===== config.mk =====
export PLATFORM = ihp-sg13g2
export DESIGN_NAME = morse_tx_encoder
export DESIGN_NICKNAME = d
export VERILOG_FILES = /design/src/rtl/morse_tx_encoder.sv
export SDC_FILE = /design/constraint.sdc
export NUM_CORES = 1
export LEC_CHECK = 0
export CAP_MARGIN = 0
export CORE_ASPECT_RATIO = 0.5
export CORE_UTILIZATION = 45
export DETAILED_ROUTE_END_ITERATION = 12
export DONT_BUFFER_PORTS = 1
export SYNTH_ARGS = -nofsm -noshare
export SYNTH_HDL_FRONTEND = slang
export SYNTH_SLANG_ARGS = --single-unit
export TNS_END_PERCENT = 5

===== constraint.sdc =====
create_clock -name clk_i -period 4.6 [get_ports clk_i]
set_input_delay 0.46 -clock clk_i [delete_from_list [all_inputs] [get_ports clk_i]]
set_output_delay 0.46 -clock clk_i [all_outputs]
set_load 0.01 [all_outputs]

===== src/rtl/morse_tx_encoder.sv =====
// morse_tx_encoder: keys handshaked ASCII characters out as International Morse on a registered line
module morse_tx_encoder #(
   parameter int WORD_BITS   = 8,
   parameter int UNIT_CYCLES = 12000000,
   parameter int UNIT_BITS   = $clog2(UNIT_CYCLES)
) (
   input  logic                 clk_i,
   input  logic                 reset_i,
   input  logic [WORD_BITS-1:0] char_i,
   input  logic                 char_valid_i,
   output logic                 char_ready_o,
   output logic                 morse_o,
   output logic                 busy_o,
   output logic                 done_o,
   output logic                 err_o
);
   typedef enum logic [2:0] {IDLE, LOAD, MARK, ELEM_GAP, LETTER_GAP, WORD_GAP} state_t;
   function automatic logic [7:0] rom(input logic [WORD_BITS-1:0] c);
      logic [WORD_BITS-1:0] u;
      logic [7:0] code;
      u = (c >= WORD_BITS'(97) && c <= WORD_BITS'(122)) ? c - WORD_BITS'(32) : c;
      case (u[7:0])
         8'h41: code = {3'd2, 5'b00001};
         8'h42: code = {3'd4, 5'b01000};
         8'h43: code = {3'd4, 5'b01010};
         8'h44: code = {3'd3, 5'b00100};
         8'h45: code = {3'd1, 5'b00000};
         8'h46: code = {3'd4, 5'b00010};
         8'h47: code = {3'd3, 5'b00110};
         8'h48: code = {3'd4, 5'b00000};
         8'h49: code = {3'd2, 5'b00000};
         8'h4a: code = {3'd4, 5'b00111};
         8'h4b: code = {3'd3, 5'b00101};
         8'h4c: code = {3'd4, 5'b00100};
         8'h4d: code = {3'd2, 5'b00011};
         8'h4e: code = {3'd2, 5'b00010};
         8'h4f: code = {3'd3, 5'b00111};
         8'h50: code = {3'd4, 5'b00110};
         8'h51: code = {3'd4, 5'b01101};
         8'h52: code = {3'd3, 5'b00010};
         8'h53: code = {3'd3, 5'b00000};
         8'h54: code = {3'd1, 5'b00001};
         8'h55: code = {3'd3, 5'b00001};
         8'h56: code = {3'd4, 5'b00001};
         8'h57: code = {3'd3, 5'b00011};
         8'h58: code = {3'd4, 5'b01001};
         8'h59: code = {3'd4, 5'b01011};
         8'h5a: code = {3'd4, 5'b01100};
         8'h30: code = {3'd5, 5'b11111};
         8'h31: code = {3'd5, 5'b01111};
         8'h32: code = {3'd5, 5'b00111};
         8'h33: code = {3'd5, 5'b00011};
         8'h34: code = {3'd5, 5'b00001};
         8'h35: code = {3'd5, 5'b00000};
         8'h36: code = {3'd5, 5'b10000};
         8'h37: code = {3'd5, 5'b11000};
         8'h38: code = {3'd5, 5'b11100};
         8'h39: code = {3'd5, 5'b11110};
         default: code = 8'h00;
      endcase
      return (u >> 8) == '0 ? code : 8'h00;
   endfunction
   state_t state, next_state;
   logic [WORD_BITS-1:0] char_q;
   logic [UNIT_BITS-1:0] ucnt;
   logic [1:0] units, unit_load;
   logic [4:0] sh, rom_pat, rom_sh;
   logic [2:0] rem, rom_len;
   logic hs, wrap, last, entry, is_space, dash_next;
   assign hs        = char_valid_i & char_ready_o;
   assign {rom_len, rom_pat} = rom(char_q);
   assign rom_sh    = rom_pat << (3'd5 - rom_len);
   assign is_space  = char_q == WORD_BITS'(32);
   assign wrap      = ucnt == UNIT_BITS'(UNIT_CYCLES - 1);
   assign last      = wrap && units == 2'd0;
   assign entry     = next_state != state;
   assign dash_next = state == LOAD ? rom_sh[4] : sh[3];
   assign unit_load = next_state == MARK ? (dash_next ? 2'd2 : 2'd0) :
                      next_state == LETTER_GAP ? 2'd2 :
                      next_state == WORD_GAP ? 2'd3 : 2'd0;
   always_comb begin
      next_state = state;
      case (state)
         IDLE:                 next_state = hs ? LOAD : IDLE;
         LOAD:                 next_state = rom_len != 3'd0 ? MARK : is_space ? WORD_GAP : IDLE;
         MARK:                 next_state = last ? (rem != 3'd0 ? ELEM_GAP : LETTER_GAP) : MARK;
         ELEM_GAP:             next_state = last ? MARK : ELEM_GAP;
         LETTER_GAP, WORD_GAP: next_state = last ? IDLE : state;
         default:              next_state = IDLE;
      endcase
   end
   always_ff @(posedge clk_i) begin
      if (!reset_i) begin
         state        <= IDLE;
         char_q       <= '0;
         ucnt         <= '0;
         units        <= 2'd0;
         sh           <= 5'd0;
         rem          <= 3'd0;
         char_ready_o <= 1'b1;
         morse_o      <= 1'b0;
         busy_o       <= 1'b0;
         done_o       <= 1'b0;
         err_o        <= 1'b0;
      end else begin
         state        <= next_state;
         ucnt         <= (entry || wrap) ? '0 : ucnt + 1'b1;
         units        <= entry ? unit_load : wrap ? units - 2'd1 : units;
         if (hs) char_q <= char_i;
         if (state == LOAD) begin
            sh  <= rom_sh;
            rem <= rom_len - 3'd1;
         end else if (state == ELEM_GAP && last) begin
            sh  <= sh << 1;
            rem <= rem - 3'd1;
         end
         char_ready_o <= state == IDLE && !hs;
         morse_o      <= state == MARK;
         busy_o       <= state != IDLE;
         done_o       <= (state == LETTER_GAP || state == WORD_GAP) && last;
         err_o        <= hs && rom(char_i) == 8'h00 && char_i != WORD_BITS'(32);
      end
   end
endmodule


==> results of run 1 <==
## kinds of logic (layout without fill, tap and decap cells)
family / count (synthesis) / after routing / share of synthesized area
AOI/OAI and AO/OA: 92 / 92 / 0.1662
xor gates and xnor gates: 25 / 25 / 0.06481
buffers and inverters: 40 / 55 / 0.04991
DFF: 49 / 49 / 0.4287
other: 1 / 49 / 0.001296
and+or+nand+nor: 188 / 188 / 0.2891
## layout make-up
| class | instances | area, sq um | area share |
|---|---|---|---|
| inverter | 19 | 103.4 | 0.01677 |
| tie | 49 | 355.6 | 0.05766 |
| multi-input combinational | 305 | 2912 | 0.4722 |
| clock inverter | 7 | 38.10 | 0.006178 |
| sequential | 49 | 2400 | 0.3892 |
| timing repair buffer | 20 | 145.2 | 0.02354 |
| clock buffer | 9 | 212.3 | 0.03442 |
## where the power goes
group / switching, mW / internal, mW / total, mW
Clock: 0.111 / 0.149 / 0.260
Combinational: 0.0537 / 0.0307 / 0.0844
Sequential: 0.00929 / 0.594 / 0.603
Total: 0.174 / 0.773 / 0.948
## Yosys cell counts, types with 2 or more instances
cell type,n,share of area
nand2_1,42,0.054
nor2b_1,17,0.028
nor2_1,51,0.066
buf_1,19,0.025
nand4_1,5,0.0097
a21oi_1,31,0.050
and2_1,8,0.013
xnor2_1,13,0.034
inv_1,19,0.018
and4_1,2,0.0052
nor4_1,4,0.0078
nor3_1,10,0.016
o21ai_1,32,0.052
a221oi_1,6,0.016
or3_1,4,0.0091
dfrbpq_1,49,0.43
a21o_1,12,0.027
nand3b_1,2,0.0045
or2_1,5,0.0081
nand3_1,24,0.039
nand2b_1,9,0.015
xor2_1,12,0.031
a22oi_1,11,0.021
## worst min-delay path by stage
stage	from	endpoint	slack, ns	depth (start not counted)
global route	sh[0]$_SDFFE_PN0P_	sh[0]$_SDFFE_PN0P_	0.32	2
CTS	sh[0]$_SDFFE_PN0P_	sh[0]$_SDFFE_PN0P_	0.30	2
detailed placement	sh[0]$_SDFFE_PN0P_	sh[0]$_SDFFE_PN0P_	0.29	2
global placement	sh[0]$_SDFFE_PN0P_	sh[0]$_SDFFE_PN0P_	0.29	2
finish	sh[0]$_SDFFE_PN0P_	sh[0]$_SDFFE_PN0P_	0.29	2
floorplan	sh[0]$_SDFFE_PN0P_	sh[0]$_SDFFE_PN0P_	0.27	2
## flip-flops by register name (all words and copies together) (netlist names)
register and cells:
ucnt 24, char_q 8, sh 4, rem 3
state 3, units 2, busy_o 1, char_ready_o 1
done_o 1, err_o 1, morse_o 1
## cells in the final DEF (no fill, tap or decap)
master / n
nor2_1: 51
dfrbpq_1: 49
tiehi: 49
nand2_1: 42
o21ai_1: 32
a21oi_1: 31
inv_1: 26
nand3_1: 24
buf_1: 20
nor2b_1: 17
xnor2_1: 13
xor2_1: 12
a21o_1: 12
a22oi_1: 11
nor3_1: 10
nand2b_1: 9
buf_8: 9
and2_1: 8
a221oi_1: 6
nand4_1: 5
or2_1: 5
nor4_1: 4
or3_1: 4
and4_1: 2
nand3b_1: 2
nor3_2: 1
nor2b_2: 1
nor4_2: 1
or3_2: 1
and3_1: 1
## per-layer routing
metal,routed length [microns],vias to the layer above,share of wire
Metal5,0,-,0
Metal4,246,0,0.027
Metal3,4005,53,0.43
Metal2,5023,1211,0.54
Metal1,-,1456,-
## per-stage QoR
stage / cells / hold WS [ns] / power (mW) / area [sq um]
2_1_floorplan: 443 / 0.2733 / 0.6748 / 5948
3_3_place_gp: 442 / 0.2876 / 0.6892 / 5917
3_5_place_dp: 442 / 0.2900 / 0.6913 / 5917
4_1_cts: 458 / 0.2994 / 0.9536 / 6167
5_1_grt: 458 / 0.3239 / 0.9848 / 6167
6_report: 458 / 0.2939 / 0.9476 / 6167
## worst register-to-register path, delay by kind of cell (launching register included)
| family | cells | stage delay, ns |
|---|---|---|
| flops | 1 | 0.23 |
| compound gates | 3 | 0.36 |
| simple gates | 6 | 1.32 |
==> run summary, run 1 <==
Reg2Reg Setup Slack - 2.57 ns
Post-cts sizing count - 0
Final core utilization - 0.5181
Metal4 usage - 0
Fillers - 711
Startpoint type of the worst setup path - flip-flop
Syn. warnings - 1
Maximum buffer depth of the clock tree - 2
Die Y - 113.9 microns
Buffer and inverter count on the worst path - 0
Initial Util - 0.4704
Io pins - 16
Dpl ws - 2.590 ns
CTS hold repair buffers - 0
H-tree Lvls - 3
CP required - 4.65 ns
Gate Count Post-Synth - 395
Relative slew slack - 0.8652
Final period utilization - 0.4403
CP Depth - 9
PD cells - 153.7 nW/um^2
Full die area - 21950 sq um
Worst stage delay on the critical path - 0.33 ns
Leakage power - 374.5 nW
Unique masters post-synth - 31
GP Congestion - 0.4984
Fmax - 0.4937 GHz
Fin nets - 464
TritonCTS Buffers - 9
CTS tree - done
Hpwl dp - 7185 microns
WL final - 9276 microns
Max-fanout violation count - 0
DRT Pass-1 Iters - 4
CP endpoint kind - flip-flop
Crit-path max FO - 7
DRC Markers - 0
Later-pin clock latency in the skew report - 0.18 ns
Buffers on Ports - 0
# diodes - 0
CTS sink cnt - 49
Status - complete, no violations
Netlist Area Pre-Place - 5599 sq um
Worst vdd ir - 1.516 mV
Busiest grt layer - Metal2
Register clock-pin slew on the reported worst setup and hold paths - 0.03 ns
Worst EP arrival - 2.08 ns
Min-Delay Path Class - reg2reg
Setup Fix Bufs, Post-CTS - 0
Crit path capture - units[1]$_SDFFE_PN0P_
Vias per cell - 5.939
Cells on worst reg2reg path - 9
DRT antenna net count - 0
Reg2reg start - ucnt[0]$_SDFF_PP0_
Largest net degree at the start of global routing - 11
#FFs+latches synth - 49
Global routing Metal2 resource utilization - 0.1578
Tap Cells - 0
Area growth syn-to-layout - 10.14%
MaxCap Viol Count - 0
Endpoints failing setup - 0
First-pass GRT wire length - 15760 microns
RSZ-0062 raised after global routing - false
Share of cells above drive strength 1 - 0.02838
Initial antenna violation count - 0
Vias in the first global route - 2704
Rows - 20
Max Transition Viols Final - 0
Worst Skew - 0.002256 ns
Sequential area share after synthesis - 0.4287
Overflow after GRT - 0
Crit-path slowest cell - nand4_1
Critical-path cell list - nand4_1, nor3_2, nor2b_2, nand4_1, and2_1, a21o_1, a221oi_1, nand4_1, a21oi_1
Critical path launch point - ucnt[0]$_SDFF_PP0_
Setup ws final - 2.575 ns
WL/cell - 20.25 microns
Drt initial violations - 186
Root Driver - buf_8
All-layer global routing usage - 0.06143
Critical path class - reg2reg
Die Width - 192.8 microns
Syn avg cell area - 14.18 sq um
Top cell family by delay on the critical path - simple AND/OR/NAND/NOR gates
Most used cell, CP - nand4_1
Ys flop type - dfrbpq_1
Metal3 Use GR - 0.09560
R2r endpoint - units[1]$_SDFFE_PN0P_
Core area - 11900 sq um
Clock period minus worst slack - 2.025 ns
Setup_tns - 0 ns
Final Hold Fails - 0
Slew @ Worst Pin - 0.3380 ns
Vias after detailed routing - 2720
Power figures use the tool's default switching activity.
==> inputs of run 2 (changes only) <==
==> constraint.sdc (replaced) <==
create_clock -name clk_i -period 2 [get_ports clk_i]
set_input_delay 0.2 -clock clk_i [delete_from_list [all_inputs] [get_ports clk_i]]
set_output_delay 0.2 -clock clk_i [all_outputs]
set_load 0.01 [all_outputs]
==> run 2 against run 1 <==
Die area stayed put. Critical path depth stayed put. Register-to-register slack worse by 2.4 ns. First-iteration DRC count is 19% higher. Wire length is 0.77% lower. Via count is 1.4% higher. Sequential share of layout area is 0.32 points lower. Design area is 0.82% higher. Sequential power is 130% higher. Largest cell class unchanged. Largest power group unchanged.
==> run summary, run 2 (synthesized netlist as in run 1, its figures left out) <==
Status - complete, no violations
Relative slew slack - 0.8800
CTS hold repair buffers - 0
Overflow after GRT - 0
WL/cell - 19.80 microns
Fin nets - 471
Core area - 11900 sq um
Leakage power - 374.5 nW
Area growth syn-to-layout - 11.05%
Setup Fix Bufs, Post-CTS - 0
Max-fanout violation count - 0
CTS tree - done
Final period utilization - 0.8903
Leading cell type in the layout, fill and taps excluded - nor2_1
Switching power - 0.3992 mW
Design area - 6218 sq um
Sw frac - 0.1832
Root Driver - buf_8
Pint - 1.780 mW
Area of the multi-input gates - 2912 sq um
Final Hold Fails - 0
Biggest regs - ucnt x24, char_q x8, sh x4
Vias in the first global route - 2732
Worst vdd ir - 8.276 mV
Vias per cell - 5.931
Largest net degree at the start of global routing - 11
CP endpoint kind - flip-flop
CTS sink cnt - 49
Clk network pwr share - 0.273
Worst EP arrival - 1.83 ns
Tap Cells - 0
Vias after detailed routing - 2758
DRC Markers - 0
H-tree Lvls - 3
Fmax - 0.5616 GHz
PD cells - 350.5 nW/um^2
RSZ-0062 raised after global routing - false
Initial Util - 0.4704
Maximum buffer depth of the clock tree - 2
DRT antenna net count - 0
Most frequent cells in the layout - nor2_1, dfrbpq_1, tiehi
Slew @ Worst Pin - 0.3010 ns
WL final - 9205 microns
Drt initial violations - 221
Io pins - 16
Crit-path max FO - 5
Largest Register - ucnt
Later-pin clock latency in the skew report - 0.18 ns
Full die area - 21950 sq um
DRT Pass-1 Iters - 4
# diodes - 0
Setup ws final - 0.2194 ns
First-pass GRT wire length - 15390 microns
Dpl ws - 0.2204 ns
TritonCTS Buffers - 9
Share of cells above drive strength 1 - 0.02796
Register clock-pin slew on the reported worst setup and hold paths - 0.03 ns
Rows - 20
Clock period minus worst slack - 1.781 ns
Buffers on Ports - 0
Initial antenna violation count - 0
Setup_tns - 0 ns
Hpwl dp - 7064 microns
Die Y - 113.9 microns
Max Transition Viols Final - 0
CP required - 2.05 ns
Endpoints failing setup - 0
Fillers - 698
Min-Delay Path Class - in2reg
Worst Skew - 0.004805 ns
Startpoint type of the worst setup path - flip-flop
Max reg flops - 24
Post-DP Area - 5968 sq um
Reg area - 2400 sq um
Die Width - 192.8 microns
GP Congestion - 0.4888
MaxCap Viol Count - 0
Post-cts sizing count - 0
Critical path class - reg2reg
Seq pwr share - 0.637
All-layer global routing usage - 0.05942
Logic pwr share - 0.090
==> run 2: cell types whose count changed in the layout (fill, tap and decap cells not counted) <==
cell and delta:
buf_1 +7
==> run 2: final cells by class <==
cell class	count	share of cell area
multi-input combinational	305	0.4683
clock inverter	7	0.006128
sequential	49	0.3861
timing repair buffer	27	0.03151
inverter	19	0.01663
tie	49	0.05719
clock buffer	9	0.03414
==> run 2: power by group through the flow <==
stage / combinational, mW / clock, mW / sequential (mW)
floorplan: 0.161 / 0 / 1.39
global placement: 0.186 / 0 / 1.40
detailed placement: 0.190 / 0 / 1.40
CTS: 0.192 / 0.615 / 1.39
global route: 0.219 / 0.653 / 1.39
finish: 0.196 / 0.595 / 1.39
==> run 2: path summary, 6_finish.rpt <==
path                 startpoint                     to  slack [ns]  cells after the start
max reg2reg  ucnt[0]$_SDFF_PP0_    ucnt[23]$_SDFF_PP0_        0.22                      9
min                     reset_i  units[1]$_SDFFE_PN0P_        0.11                      2
max          ucnt[0]$_SDFF_PP0_    ucnt[23]$_SDFF_PP0_        0.22                      9
min reg2reg  sh[1]$_SDFFE_PN0P_     sh[1]$_SDFFE_PN0P_        0.30                      2
==> run 2: worst max-delay path, cell delays in order (launching register included) <==
cell	delay, ns
dfrbpq_1	0.22
nand4_1	0.20
nor4_2	0.26
and4_1	0.27
and4_1	0.20
and2_1	0.13
nand2_1	0.11
nor3_1	0.13
xnor2_1	0.11
nor2_1	0.04
==> run 2: per-layer routing <==
layer	global-route usage	wire [microns]	vias to the layer above
Metal5	0	15	-
Metal4	0.001481	258	2
Metal3	0.09178	3951	71
Metal2	0.1521	4980	1211
Metal1	-	-	1474
==> run 2: through the flow <==
stage | total power [mW] | std cells | hold WS [ns] | utilization
6_report | 2.180 | 465 | 0.1088 | 0.5224
5_1_grt | 2.263 | 465 | 0.1031 | 0.5224
4_1_cts | 2.195 | 465 | 0.1028 | 0.5224
3_5_place_dp | 1.591 | 449 | 0.2910 | 0.5014
3_3_place_gp | 1.586 | 449 | 0.2888 | 0.5014
2_1_floorplan | 1.552 | 443 | 0.2733 | -
